[src/rtl/mem_port_arbiter.sv]
`default_nettype none
// ============================================================================
// mem_port_arbiter : shares one memory port between IF (fetch) and MEM (data)
//                    stages; optional fetch starvation guard via the
//                    MEM_ARB_STARVE_GUARD_EN macro.
// Revision         : 1.0
// ============================================================================

module mem_port_arbiter #(
  parameter int ADDR_W       = 32,
  parameter int DATA_W       = 32,
  parameter int STARVE_LIMIT = 4
) (
  input  logic              clk,
  input  logic              rst_n,
  input  logic              if_req,
  input  logic [ADDR_W-1:0] if_addr,
  output logic [DATA_W-1:0] if_rdata,
  output logic              if_ack,
  input  logic              d_req,
  input  logic              d_we,
  input  logic [ADDR_W-1:0] d_addr,
  input  logic [DATA_W-1:0] d_wdata,
  output logic [DATA_W-1:0] d_rdata,
  output logic              d_ack,
  output logic              mem_req,
  output logic              mem_we,
  output logic [ADDR_W-1:0] mem_addr,
  output logic [DATA_W-1:0] mem_wdata,
  input  logic [DATA_W-1:0] mem_rdata,
  input  logic              mem_ack,
  output logic              owner,
  output logic              busy
);

  typedef enum logic [1:0] {
    S_IDLE = 2'd0,
    S_BUSY = 2'd1,
    S_DONE = 2'd2
  } state_t;

  state_t              state_q,     state_d;
  logic                mem_req_q,   mem_req_d;
  logic                mem_we_q,    mem_we_d;
  logic [ADDR_W-1:0]   mem_addr_q,  mem_addr_d;
  logic [DATA_W-1:0]   mem_wdata_q, mem_wdata_d;
  logic                owner_q,     owner_d;
  logic                busy_q,      busy_d;
  logic                if_ack_q,    if_ack_d;
  logic                d_ack_q,     d_ack_d;
  logic [DATA_W-1:0]   if_rdata_q,  if_rdata_d;
  logic [DATA_W-1:0]   d_rdata_q,   d_rdata_d;

  logic                w_force_fetch;
  logic                w_grant_data;
  logic                w_grant_fetch;

  // Data wins by default: it belongs to the older instruction in the pipe.
  assign w_grant_data  = d_req && !w_force_fetch;
  assign w_grant_fetch = if_req && !w_grant_data;

`ifdef MEM_ARB_STARVE_GUARD_EN
  localparam int            CW      = $clog2(STARVE_LIMIT + 1);
  localparam logic [CW-1:0] C_LIMIT = CW'(STARVE_LIMIT);

  logic [CW-1:0] starve_q, starve_d;

  assign w_force_fetch = if_req && (starve_q == C_LIMIT);

  always_ff @(posedge clk or negedge rst_n) begin
    if (!rst_n) begin
      starve_q <= '0;
    end else begin
      starve_q <= starve_d;
    end
  end

  // Counts data grants taken while a fetch is waiting; any fetch grant or a
  // quiet fetch side in IDLE restarts the count.
  always_comb begin
    starve_d = starve_q;
    if (state_q == S_IDLE) begin
      if (!if_req || w_grant_fetch) begin
        starve_d = '0;
      end else if (w_grant_data) begin
        starve_d = starve_q + CW'(1);
      end
    end
  end
`else
  logic w_unused_limit;

  assign w_force_fetch  = 1'b0;
  assign w_unused_limit = (STARVE_LIMIT != 0);
`endif

  always_ff @(posedge clk or negedge rst_n) begin
    if (!rst_n) begin
      state_q     <= S_IDLE;
      mem_req_q   <= 1'b0;
      mem_we_q    <= 1'b0;
      mem_addr_q  <= '0;
      mem_wdata_q <= '0;
      owner_q     <= 1'b0;
      busy_q      <= 1'b0;
      if_ack_q    <= 1'b0;
      d_ack_q     <= 1'b0;
      if_rdata_q  <= '0;
      d_rdata_q   <= '0;
    end else begin
      state_q     <= state_d;
      mem_req_q   <= mem_req_d;
      mem_we_q    <= mem_we_d;
      mem_addr_q  <= mem_addr_d;
      mem_wdata_q <= mem_wdata_d;
      owner_q     <= owner_d;
      busy_q      <= busy_d;
      if_ack_q    <= if_ack_d;
      d_ack_q     <= d_ack_d;
      if_rdata_q  <= if_rdata_d;
      d_rdata_q   <= d_rdata_d;
    end
  end

  always_comb begin
    state_d     = state_q;
    mem_req_d   = mem_req_q;
    mem_we_d    = mem_we_q;
    mem_addr_d  = mem_addr_q;
    mem_wdata_d = mem_wdata_q;
    owner_d     = owner_q;
    busy_d      = busy_q;
    if_ack_d    = if_ack_q;
    d_ack_d     = d_ack_q;
    if_rdata_d  = if_rdata_q;
    d_rdata_d   = d_rdata_q;

    case (state_q)
      S_IDLE: begin
        if (w_grant_data || w_grant_fetch) begin
          state_d     = S_BUSY;
          mem_req_d   = 1'b1;
          busy_d      = 1'b1;
          owner_d     = w_grant_data;
          mem_addr_d  = w_grant_data ? d_addr : if_addr;
          mem_we_d    = w_grant_data && d_we;
          mem_wdata_d = w_grant_data ? d_wdata : '0;
        end
      end

      S_BUSY: begin
        if (mem_ack) begin
          state_d   = S_DONE;
          mem_req_d = 1'b0;
          if (owner_q) begin
            d_ack_d = 1'b1;
            if (!mem_we_q) begin
              d_rdata_d = mem_rdata;
            end
          end else begin
            if_ack_d   = 1'b1;
            if_rdata_d = mem_rdata;
          end
        end
      end

      // The ack pulse lives only here, so the following IDLE cycle never
      // re-arbitrates a request in the same cycle it is being acked.
      S_DONE: begin
        state_d  = S_IDLE;
        busy_d   = 1'b0;
        if_ack_d = 1'b0;
        d_ack_d  = 1'b0;
      end

      default: begin
        state_d = S_IDLE;
      end
    endcase
  end

  assign mem_req   = mem_req_q;
  assign mem_we    = mem_we_q;
  assign mem_addr  = mem_addr_q;
  assign mem_wdata = mem_wdata_q;
  assign owner     = owner_q;
  assign busy      = busy_q;
  assign if_ack    = if_ack_q;
  assign d_ack     = d_ack_q;
  assign if_rdata  = if_rdata_q;
  assign d_rdata   = d_rdata_q;

endmodule

`default_nettype wire
[config.mk]
export PLATFORM = ihp-sg13g2
export DESIGN_NAME = mem_port_arbiter
export DESIGN_NICKNAME = d
export VERILOG_FILES = /design/src/rtl/mem_port_arbiter.sv
export SDC_FILE = /design/constraint.sdc
export NUM_CORES = 1
export LEC_CHECK = 0
export BUFFER_PORTS_ARGS = -buffer_cell sg13g2_buf_2
export CORE_ASPECT_RATIO = 1.25
export CORE_MARGIN = 22
export CORE_UTILIZATION = 49
export CTS_CLUSTER_SIZE = 6
export DETAILED_ROUTE_END_ITERATION = 6
export MAX_ROUTING_LAYER = Metal4
export PLACE_DENSITY = 0.8
export SETUP_SLACK_MARGIN = 0.2
export SYNTH_ARGS = -nofsm -noshare
export SYNTH_HDL_FRONTEND = slang
export SYNTH_SLANG_ARGS = --single-unit
[constraint.sdc]
create_clock -name clk -period 1.4 [get_ports clk]
set_input_delay 0.28 -clock clk [delete_from_list [all_inputs] [get_ports clk]]
set_output_delay 0.28 -clock clk [all_outputs]
set_load 0.005 [all_outputs]
======== After elaboration in Yosys (flattened, before gate mapping) ========
Cells that the tools add are included.
operators by class
  equality and inequality tests ........... 6
  multiplexer cells ....................... 15
  bitwise gates (word level) .............. 2
  reductions and logical operators ........ 16
operator list
  operator                                                               number
  32-bit 2-to-1 mux                                                      2
  3-bit AND reduction                                                    4
  2-bit inequality test, second input constant                           4
  1-bit one-hot mux with 2 select lines                                  4
  1-bit 2-to-1 mux                                                       6
  2-bit AND reduction                                                    3
  2-bit nonzero test                                                     3
  2-bit 2-to-1 mux                                                       2
  2-bit one-hot mux with 2 select lines                                  1
  4-bit AND reduction                                                    1
  2-bit by 1-bit equality test with 1-bit output, second input constant  1
  2-bit equality test, second input constant                             1
  1-bit logical AND                                                      2
  2-bit logical NOT                                                      1
  1-bit inverter                                                         2
  1-bit logical NOT                                                      1
  1-bit logical OR                                                       1
storage, ports and cells
  register bits after elaboration ......... 136
  input port bits ......................... 134
  output and inout bits ................... 134
  word-level logic and storage cells ...... 50

======== Logic depth before layout (Yosys ltp) ========
Gate-level depths: netlist (run 1).
  depth in word-level cells ............... 5
  depth in mapped cells ................... 7
  depth with buffers taken out ............ 3

======== Worst setup path after synthesis (run 1) ========
No wires, ideal clock.
  kind .................................... input-to-reg
  from .................................... input mem_ack
  to ...................................... register d_rdata_q[10] (netlist: d_rdata[10])
  setup time .............................. 0.122 ns
  arrival time ............................ 0.969 ns
  required time ........................... 1.278 ns
  slack ................................... 0.309 ns
  stages .................................. 4
  path through ............................ nand3b_1 -> nor3_2 -> buf_8 -> mux2_1
between the ends
  word-level cells in the longest chain between the ends .. 1
ends and longest elaborated chain
  element                        RTL line  source
  start, declared                31        input logic mem_ack,
  4-bit AND reduction (no line)  --
  end signal, assigned           121       d_rdata_q <= d_rdata_d;
  end, declared                  52        logic [DATA_W-1:0] d_rdata_q, d_rdata_d;
Every way passes these cells.
A chain may end at the register's enable or synchronous reset.

======== Worst setup path in the final report (run 1) ========
  from .................................... register state_q[1]
  to ...................................... register if_rdata_q[31] (netlist: if_rdata[31])
between the ends
  word-level cells in the longest chain between the ends .. 2
ends and longest elaborated chain
  element                                         RTL line  source
  start, declared                                 42        state_t state_q, state_d;
  start signal, assigned                          111       state_q <= state_d;
  2-bit by 1-bit equality test with 1-bit output  138       case (state_q)
  3-bit AND reduction (no line)                   --
  end signal, assigned                            120       if_rdata_q <= if_rdata_d;
  end, declared                                   51        logic [DATA_W-1:0] if_rdata_q, if_rdata_d;
Every way passes these cells.

==> impl_metrics.py, run 1 <==
metrics = {
    "die": {
        "io_pins": 268,
        "num_rows": 42,
        "tap_cells": 0,
        "start_util_pct": 50.1,
        "dieArea_um2": 35700,
        "dieWidth_um": 173,
        "die_h_um": 206,
        "fp.coreArea_um2": 20500,
    },
    "pwr": {
        "pwr-share-clk_pct": 27.9,
        "switching_share_pct": 21.4,
        "power_frac_comb_pct": 22.9,
        "p_leak_uw": 0.515,
        "seq_power_share_pct": 49.2,
        "switchingPower_uw": 3670,
        "pwr_density_cell_nw_per_um2": 1180,
        "p_int_uw": 13500,
        "power_uw": 17200,
        "ir_drop_mv": 9.80,
    },
    "clock_network": {
        "cts_num_sinks": 136,
        "clock-root-buffer": "buf_8",
        "postCtsSetupBuffers": 0,
        "cts_buffers": 49,
        "htreeDepth": 5,
        "tritoncts": "done",
        "clock_latency_ns": 0.37,
        "ctsHoldBuffers": 0,
        "cts_buffer_depth": 3,
        "clkTransAtPathRegs_ns": 0.02,
    },
    "placement": {
        "port_buffers": 267,
        "dp_hpwl_um": 20800,
        "gp_congestion": 0.794,
    },
    "setup_path": {
        "worstPathMaxFanout": 8,
        "reg2regPathDepth": 5,
        "endpoint_kind": "register",
        "reg2reg_from": "state_q[1]",
        "startpoint_type": "register",
        "critPathRequiredTime_ns": 1.64,
        "rrSetupSlack_ns": 0.26,
        "cp.arrival_ns": 1.39,
        "critPathKind": "register to register",
        "rr_endpoint": "if_rdata[31]",
    },
    "sta": {
        "clock_skew_ns": 0.0112,
        "drv_fanout": 1,
        "post-route-min-period_ns": 1.14,
        "finalCritPeriodShare_pct": 81.7,
        "relSlewSlack_pct": 90.9,
        "hold_violations": 0,
        "worstMarginPinSlew_ns": 0.227,
        "rsz0062_at_grt": "false",
        "max_freq_mhz": 874,
        "setup_tns_ns": 0,
        "slew_violations": 0,
        "setup_viol": 0,
    },
    "finish": {
        "fin_nets": 908,
        "mostFrequentLayoutCell": "buf_2",
        "diodes": 0,
        "area_growth_pct": 41.7,
        "drive_gt1_share_pct": 43.3,
        "mostFrequentLayoutCells": "buf_2 (281), dfrbpq_1 (136), mux2_1 (126), buf_1 (51), inv_1 (45)",
    },
    "synth": {
        "yosys_register_bits": 136,
        "syn_nets": 547,
        "synthCells": 413,
        "ys.warnings.count": 1,
        "ys_types": 21,
        "ys_seq_area_share_pct": 64.9,
        "synth_area_per_cell_um2": 24.8,
        "syn_area_um2": 10300,
    },
    "drt": {
        "wl_per_cell_um": 33.2,
        "remaining_drc_errors": 0,
        "detail-route-antenna-nets": 0,
        "drt-total-wl_um": 25900,
        "vias": 4273,
        "dr.pass1.iters": 4,
        "drtIter0Drc": 190,
        "vias_per_cell": 5.48,
    },
    "grt": {
        "grtUsageTotal_pct": 13.6,
        "grt_overflow": 0,
        "grt_pass1_vias": 4886,
        "grt_pass1_wl_um": 37900,
        "antenna_found_initial": 0,
        "grt_max_degree": 17,
    },
    "worst_hold_path": {
        "hold_depth": 3,
        "whs_endpoint": "mem_wdata[4]",
        "min_from": "d_wdata[4]",
        "worstHoldPathType": "input pin to register",
    },
    "run_status": {
        "outcome": "complete, but fails checks",
        "violations": "fanout limit",
    },
    "flow_run": {
        "max-cap-violations": 0,
    },
}
-- worst max path at each step --
stage	end	start	cells after the start	slack, ns
floorplan	d_rdata[10]	mem_ack	4	0.31
global placement	d_rdata[10]	mem_ack	6	0.14
detailed placement	d_rdata[10]	mem_ack	6	0.08
CTS	mem_wdata[25]	state_q[1]	6	0.23
global route	mem_wdata[26]	state_q[1]	5	0.21
finish	if_rdata[31]	state_q[1]	5	0.26
-- final cells by class --
type,instances,area (um2)
timing repair buffer,337,3020
multi-input combinational,213,3110
inverter,37,201
clock buffer,49,1500
fill,846,5960
clock inverter,8,43.5
sequential,136,6660
-- sequential cells by signal (all words and copies together), names as in the netlist --
register   count
if_rdata      32
owner          1
busy           1
mem_wdata     32
state_q        2
d_ack          1
mem_req        1
mem_we         1
if_ack         1
mem_addr      32
d_rdata       32
-- power by group through the flow --
stage          Sequential (uW)  Combinational [uW]  Clock, uW
5_1_grt                   8610                4290       5020
2_1_floorplan             8380                1820          0
3_3_place_gp              8430                3850          0
6_report                  8450                3930       4790
4_1_cts                   8480                3980       4820
3_5_place_dp              8480                3950          0
-- kinds of logic (layout without fill, tap and decap cells) --
family          count (synthesis)  count (layout)  synth area share (%)
compound gates                 39              39                  3.52
buf+inv                        64             431                  4.81
flops                         136             136                  64.9
mux                           128             128                  22.7
simple gates                   46              46                  4.08
-- metrics by stage --
step	setup WS, ns	instance area (um2)	cells	hold WS (ns)	util, %
after global routing	0.208	14500	780	0.0357	70.9
after floorplan	0.309	10300	413	0.284	-
after global placement	0.135	13000	722	0.287	63.3
after CTS	0.229	14500	780	0.0713	70.9
final	0.256	14500	780	0.0814	70.9
after detailed placement	0.0824	13000	723	0.290	63.3
-- Yosys cell counts --
cell type / n / area (um2)
nor2_1: 3 / 21.8
o21ai_1: 36 / 327
mux2_1: 126 / 2290
nor2b_1: 2 / 18.1
nor3_2: 1 / 16.3
a21oi_1: 1 / 9.07
nor3_1: 1 / 9.07
buf_2: 10 / 90.7
buf_1: 10 / 72.6
nand3_1: 33 / 299
nand2b_1: 1 / 9.07
buf_4: 4 / 58.1
inv_1: 37 / 201
dfrbpq_1: 136 / 6660
buf_8: 3 / 70.8
and2_1: 1 / 9.07
nand2_1: 2 / 14.5
nand3b_1: 1 / 12.7
mux2_2: 2 / 39.9
a21o_1: 2 / 25.4
or2_1: 1 / 9.07
-- metal layers --
metal / part of all wire (%) / routed length [um] / track usage (%) / vias to the layer above
Metal5: 0 / 0 / - / -
Metal4: 1.2 / 323 / 0 / 0
Metal3: 46 / 11800 / 15.7 / 48
Metal2: 53 / 13700 / 24.5 / 1961
Metal1: - / - / - / 2264
-- critical path: stages (launching register included) --
cell and delay [ns]:
dfrbpq_1 0.21, nand3b_1 0.22, nor2_1 0.14, buf_8 0.12
buf_2 0.16, mux2_1 0.19
-- timing repair --
item | 4_1_cts | 5_1_grt
gates resized for setup | 2 | 2
pin swaps | 0 | 0
setup endpoints to repair | 4 | 8
No activity file was read; power rests on OpenSTA's default activity.
==> run 2, diff against run 1 <==
- ABC_AREA: not set -> 1
- CORE_UTILIZATION: 49 -> 45
- PLACE_DENSITY: 0.8 -> 0.76
- clock period: 1.4 -> 1 ns (I/O delays scaled with it)
==> run 2 against run 1 <==
Net effect:
- the run ends with fanout limit, setup timing unresolved
- via count up 73%
- non-clock buffer count up 245
- register-to-register slack worse by 0.45 ns
- combinational power up 140%
- core utilization up 8.0 points
- critical path type unchanged
==> impl_metrics.py, run 2 <==
metrics = {
    "synth": {
        "ys.warnings.count": 1,
        "synth_top_cell_by_area": "dfrbpq_1",
        "yosys_register_bits": 136,
        "synth_top_area_share_pct": 61.0,
        "synth_most_common_cell": "nand2_1",
        "ys_types": 17,
        "syn_nets": 818,
        "synth_area_per_cell_um2": 16.0,
        "syn_area_um2": 10900,
        "ys_seq_area_share_pct": 61.0,
        "synthFlopType": "dfrbpq_1",
        "synthCells": 684,
        "synth_area_leaders": "dfrbpq_1 (61%), nand2_1 (13%), o21ai_1 (11%), inv_1 (6.6%), nand3_1 (2.7%)",
        "synth.top_cells.by_count": "nand2_1 (194), dfrbpq_1 (136), inv_1 (133), o21ai_1 (133), nand3_1 (33)",
    },
    "worst_hold_path": {
        "worstHoldPathType": "input pin to register",
        "whs_endpoint": "mem_wdata[25]",
        "min_from": "d_wdata[25]",
        "hold_depth": 3,
    },
    "pwr": {
        "pwr_density_cell_nw_per_um2": 1520,
        "power_frac_comb_pct": 33.1,
        "ir_drop_mv": 20.0,
        "seq_power_share_pct": 42.5,
        "p_int_uw": 20900,
        "power_uw": 28400,
        "switching_share_pct": 26.4,
        "p_leak_uw": 0.537,
        "pwr-share-clk_pct": 24.4,
        "switchingPower_uw": 7490,
    },
    "clock_network": {
        "cts_buffers": 49,
        "tritoncts": "done",
        "htreeDepth": 5,
        "clock-root-buffer": "buf_8",
        "cts_num_sinks": 136,
        "cts_buffer_depth": 3,
        "clock_latency_ns": 0.37,
        "clkTransAtPathRegs_ns": 0.03,
    },
    "run_status": {
        "violations": "fanout limit, setup timing",
        "outcome": "complete, but fails checks",
    },
    "sta": {
        "max_freq_mhz": 836,
        "relSlewSlack_pct": 91.6,
        "rsz0062_at_grt": "true",
        "finalCritPeriodShare_pct": 120,
        "slew_violations": 0,
        "setup_viol": 105,
        "hold_violations": 0,
        "clock_skew_ns": 0.0139,
        "post-route-min-period_ns": 1.20,
        "worstMarginPinSlew_ns": 0.211,
        "drv_fanout": 1,
        "fin_ws_ns": -0.197,
        "timing.hold.ws_ns": 0.00749,
    },
    "finish": {
        "ff_latch_area_um2": 6770,
        "diodes": 0,
        "fin_cells": 1285,
        "area_growth_pct": 71.1,
        "fill_cells": 826,
        "mostFrequentLayoutCells": "buf_2 (263), buf_1 (201), nand2_1 (167), inv_1 (140), o21ai_1 (133)",
        "mostFrequentLayoutCell": "buf_2",
        "multiInputGateArea_um2": 3140,
        "final_cell_area_um2": 18700,
        "drive_gt1_share_pct": 38.4,
        "fin_nets": 1412,
    },
    "placement": {
        "port_buffers": 267,
        "dp_hpwl_um": 22800,
        "postPlaceCellArea_um2": 14000,
        "placedCellCount": 1016,
        "gp_congestion": 0.806,
    },
    "drt": {
        "wl_per_cell_um": 31.6,
        "vias_per_cell": 5.74,
        "detail-route-antenna-nets": 0,
        "drtIter0Drc": 691,
        "dr.pass1.iters": 4,
        "remaining_drc_errors": 0,
        "drt-total-wl_um": 40600,
        "vias": 7372,
    },
    "setup_path": {
        "critPathRequiredTime_ns": 1.24,
        "rr_endpoint": "d_rdata[9]",
        "critPathKind": "register to register",
        "startpoint_type": "register",
        "reg2reg_from": "state_q[1]",
        "endpoint_kind": "register",
        "cp.arrival_ns": 1.44,
        "reg2regPathDepth": 9,
        "rrSetupSlack_ns": -0.20,
        "worstPathMaxFanout": 8,
    },
    "die": {
        "dieArea_um2": 40000,
        "die_h_um": 218,
        "dieWidth_um": 183,
        "io_pins": 268,
        "tap_cells": 0,
        "start_util_pct": 46.1,
        "num_rows": 45,
        "fp.coreArea_um2": 23700,
    },
    "grt": {
        "grt_pass1_wl_um": 50400,
        "grt_overflow": 0,
        "grtUsageTotal_pct": 15.7,
        "grt_pass1_vias": 6679,
        "grt_max_degree": 17,
        "antenna_found_initial": 0,
    },
    "flow_run": {
        "max-cap-violations": 0,
    },
}
==> run 2: cell types whose count changed after synthesis, moves of 2 or more <==
cell,before,now
buf_1,10,7
mux2_2,2,0
buf_2,10,21
nand2_1,2,194
nor2_1,3,7
buf_4,4,2
inv_1,37,133
buf_8,3,9
mux2_1,126,0
o21ai_1,36,133
==> run 2: stage by stage <==
step / setup TNS, ns / utilization (%) / setup slack [ns]
finish: -6.73 / 78.9 / -0.197
global route: -13.03 / 78.9 / -0.258
CTS: -0.267 / 73.1 / -0.0232
detailed placement: -3.28 / 59.3 / -0.143
global placement: -0.140 / 59.2 / -0.0222
floorplan: 0 / - / 0.154
==> run 2: worst max-delay path, cell delays in order, from the launching register on <==
cell	delay, ns
dfrbpq_2	0.19
buf_8	0.08
inv_8	0.02
nand3_1	0.14
buf_1	0.12
nor2b_2	0.06
buf_8	0.12
buf_8	0.10
nand3_1	0.16
nand2_1	0.10
==> run 2: layout make-up <==
class                   instances  area share (%)
repair buffers                582            34.6
multi-input cells             374            16.8
flip-flops and latches        136            36.2
clock inverters                 8           0.233
inverters                     135            4.02
clock buffers                  50            8.09
==> run 2: what timing repair did <==
action	CTS	global route
setup endpoints to repair	267	267
pin swaps	7	17
gates resized for setup	65	116
hold buffers	31	1
setup buffers	114	65
endpoints found under the hold margin	31	1
==> run 2: power groups by stage <==
stage / clock [uW] / sequential (uW) / combinational (uW)
finish: 6930 / 12100 / 9390
floorplan: 0 / 11600 / 2370
CTS: 6770 / 11600 / 7190
detailed placement: 0 / 11700 / 5720
global route: 7200 / 12200 / 10100
global placement: 0 / 11600 / 5580
==> run 2: worst max path at each step <==
stage	end	slack (ns)	from	cells after the start
2_1_floorplan	d_rdata[1]	0.15	state_q[1]	7
3_3_place_gp	d_rdata[31]	-0.02	state_q[0]	8
3_5_place_dp	mem_addr[30]	-0.14	state_q[0]	7
4_1_cts	mem_addr[17]	-0.02	state_q[0]	7
5_1_grt	d_rdata[9]	-0.26	state_q[0]	8
6_report	d_rdata[9]	-0.20	state_q[1]	9
==> run 2: logic make-up after synthesis <==
family	after synthesis	share of synthesized area, %
AND/OR/NAND/NOR	240	16.6
flip-flops	136	61.0
buffers and inverters	174	11.2
AO/OA/AOI/OAI	134	11.2
==> run 2: layer usage <==
| metal | wire length [um] | vias to the layer above | GRT usage (%) | part of all wire (%) |
|---|---|---|---|---|
| Metal1 | - | 3412 | - | - |
| Metal2 | 20000 | 3446 | 28.4 | 49 |
| Metal3 | 16700 | 514 | 17.5 | 41 |
| Metal4 | 3940 | 0 | 0.826 | 9.7 |
| Metal5 | 0 | - | - | 0 |
==> run 3, diff against run 2 <==
--- a/config.mk
+++ b/config.mk
@@ -8,4 +8,5 @@
 export ABC_AREA = 1
 export BUFFER_PORTS_ARGS = -buffer_cell sg13g2_buf_2
+export CAP_MARGIN = 20
 export CORE_ASPECT_RATIO = 1.25
 export CORE_MARGIN = 22
==> constraint.sdc (replaced) <==
create_clock -name clk -period 1 [get_ports clk]
set_input_delay 0.15 -clock clk [delete_from_list [all_inputs] [get_ports clk]]
set_output_delay 0.15 -clock clk [all_outputs]
set_load 0.005 [all_outputs]
==> run 3 against run 2 <==
Net effect:
- the flow still finishes with violations (fanout limit, setup timing)
- clock power is essentially flat
- via count shrank 1.5%
- register-to-register slack gained 0.11 ns
- die area is the same
- cell area grew 2.6%
- combinational power grew 0.9%
- critical path depth is the same
- sequential share of layout area shrank 0.71 points
- routed wire length grew 0.46%
- worst hold slack gained 0.0061 ns
- highest routed layer unchanged
==> impl_metrics.py, run 3 (synthesized netlist as in run 2, its figures left out) <==
metrics = {
    "run_status": {
        "outcome": "complete, but fails checks",
        "violations": "fanout limit, setup timing",
    },
    "grt": {
        "grt_pass1_vias": 6513,
        "grt_overflow": 0,
        "grtUsageTotal_pct": 15.5,
        "grt_pass1_wl_um": 49400,
        "antenna_found_initial": 0,
        "grt_max_degree": 17,
    },
    "finish": {
        "fin_nets": 1395,
        "mostFrequentLayoutCells": "buf_2 (231), nand2_1 (190), buf_1 (156), inv_1 (140), o21ai_1 (133)",
        "multiInputGateArea_um2": 3060,
        "post-route-util_pct": 81.0,
        "final_cell_area_um2": 19200,
        "fill_cells": 782,
        "area_growth_pct": 75.6,
        "mostFrequentLayoutCell": "buf_2",
        "ff_latch_area_um2": 6810,
        "diodes": 0,
        "drive_gt1_share_pct": 38.5,
    },
    "flow_run": {
        "max-cap-violations": 0,
    },
    "drt": {
        "detail-route-antenna-nets": 0,
        "drtIter0Drc": 700,
        "dr.pass1.iters": 5,
        "drt-total-wl_um": 40800,
        "wl_per_cell_um": 32.1,
        "vias": 7262,
        "vias_per_cell": 5.72,
        "remaining_drc_errors": 0,
    },
    "sta": {
        "rsz0062_at_grt": "true",
        "clock_skew_ns": 0.0165,
        "setup_viol": 26,
        "finalCritPeriodShare_pct": 108,
        "drv_fanout": 1,
        "slew_violations": 0,
        "post-route-min-period_ns": 1.08,
        "timing.hold.ws_ns": 0.0135,
        "worstMarginPinSlew_ns": 0.197,
        "hold_violations": 0,
        "max_freq_mhz": 923,
        "relSlewSlack_pct": 92.1,
        "fin_ws_ns": -0.0839,
    },
    "setup_path": {
        "rr_endpoint": "if_rdata[9]",
        "worstPathMaxFanout": 7,
        "critPathLaunch": "state_q[1]",
        "rrSetupSlack_ns": -0.08,
        "critPathKind": "register to register",
        "reg2reg_from": "state_q[1]",
        "reg2regPathDepth": 9,
        "critPathRequiredTime_ns": 1.22,
        "cp.arrival_ns": 1.30,
        "critical_path.endpoint": "if_rdata[9]",
        "endpoint_kind": "register",
        "startpoint_type": "register",
    },
    "die": {
        "num_rows": 45,
        "tap_cells": 0,
        "dieArea_um2": 40000,
        "die_h_um": 218,
        "start_util_pct": 46.1,
        "io_pins": 268,
        "dieWidth_um": 183,
        "fp.coreArea_um2": 23700,
    },
    "clock_network": {
        "clock_latency_ns": 0.38,
        "cts_buffer_depth": 3,
        "clock-root-buffer": "buf_8",
        "tritoncts": "done",
        "cts_buffers": 49,
        "cts_num_sinks": 136,
        "clkTransAtPathRegs_ns": 0.03,
        "htreeDepth": 5,
    },
    "placement": {
        "pre_cts_ws_ns": -0.0981,
        "gp_congestion": 0.800,
        "postPlaceCellArea_um2": 14100,
        "dp_hpwl_um": 22700,
        "port_buffers": 267,
    },
    "pwr": {
        "p_leak_uw": 0.529,
        "pwr_density_cell_nw_per_um2": 1500,
        "ir_drop_mv": 22.7,
        "power_uw": 28700,
    },
    "worst_hold_path": {
        "worstHoldPathType": "input pin to register",
    },
}
run 3: cell types whose count changed in the layout (fill, tap and decap cells not counted):
cell           previous run  this run
buf_1                   201       156
buf_16                   24        23
buf_2                   263       231
buf_4                    13        15
buf_8                    99       126
dfrbpq_1                 75        52
dfrbpq_2                 61        84
dlygate4sd3_1            32        65
inv_4                     0         1
inv_8                     1         0
nand2_1                 167       190
nand2_2                  28         5
nor2_1                    6         7
nor2_2                    1         0
run 3: repair_timing:
item	4_1_cts	5_1_grt
gates resized for setup	45	155
setup buffers	62	70
setup endpoints to repair	209	266
hold endpoints to repair	97	2
pin swaps	4	9
hold buffers	64	1
run 3: where the power goes:
part | internal, uW | total [uW] | switching (uW)
clock | 4790 | 6940 | 2160
combinational | 5400 | 9470 | 4070
sequential | 11100 | 12300 | 1190
total | 21300 | 28700 | 7420
run 3: layer usage:
metal | vias to the layer above | GRT usage [%] | wire length, um
Metal1 | 3369 | - | -
Metal2 | 3404 | 27.8 | 19700
Metal4 | 0 | 1.18 | 4290
Metal3 | 489 | 17.1 | 16800
Metal5 | - | - | 0
run 3: through the flow:
step,instances,TNS [ns]
3_3_place_gp,1011,0
2_1_floorplan,684,0
4_1_cts,1198,0
6_report,1269,-0.837
5_1_grt,1269,-3.01
3_5_place_dp,1013,-0.438
run 3: cell type report:
type / instances / area share, %
Timing Repair Buffer: 565 / 36.5
Sequential cell: 136 / 35.5
Multi-Input combinational cell: 374 / 15.9
Clock buffer: 51 / 7.92
Inverter: 135 / 3.88
Clock inverter: 8 / 0.227
run 3: worst min-delay path by stage:
stage / from / to / slack, ns / cells past startpoint
after floorplan: rst_n / busy / 0.25 / 0
after detailed placement: if_rdata[5] / if_rdata[5] / 0.28 / 2
after global placement: if_rdata[31] / if_rdata[31] / 0.28 / 2
after CTS: mem_rdata[22] / d_rdata[22] / -0.06 / 3
after global routing: rst_n / if_rdata[7] / 0.0006 / 1
final: mem_ack / state_q[0] / 0.01 / 3
run 3: critical path, cell delays in order, from the launching register on:
cell and delay [ns]:
dfrbpq_2 0.19, inv_4 0.03, nand3_1 0.09, buf_2 0.11
inv_2 0.04, nand2_2 0.06, buf_2 0.09, buf_8 0.09
buf_8 0.08, o21ai_1 0.15
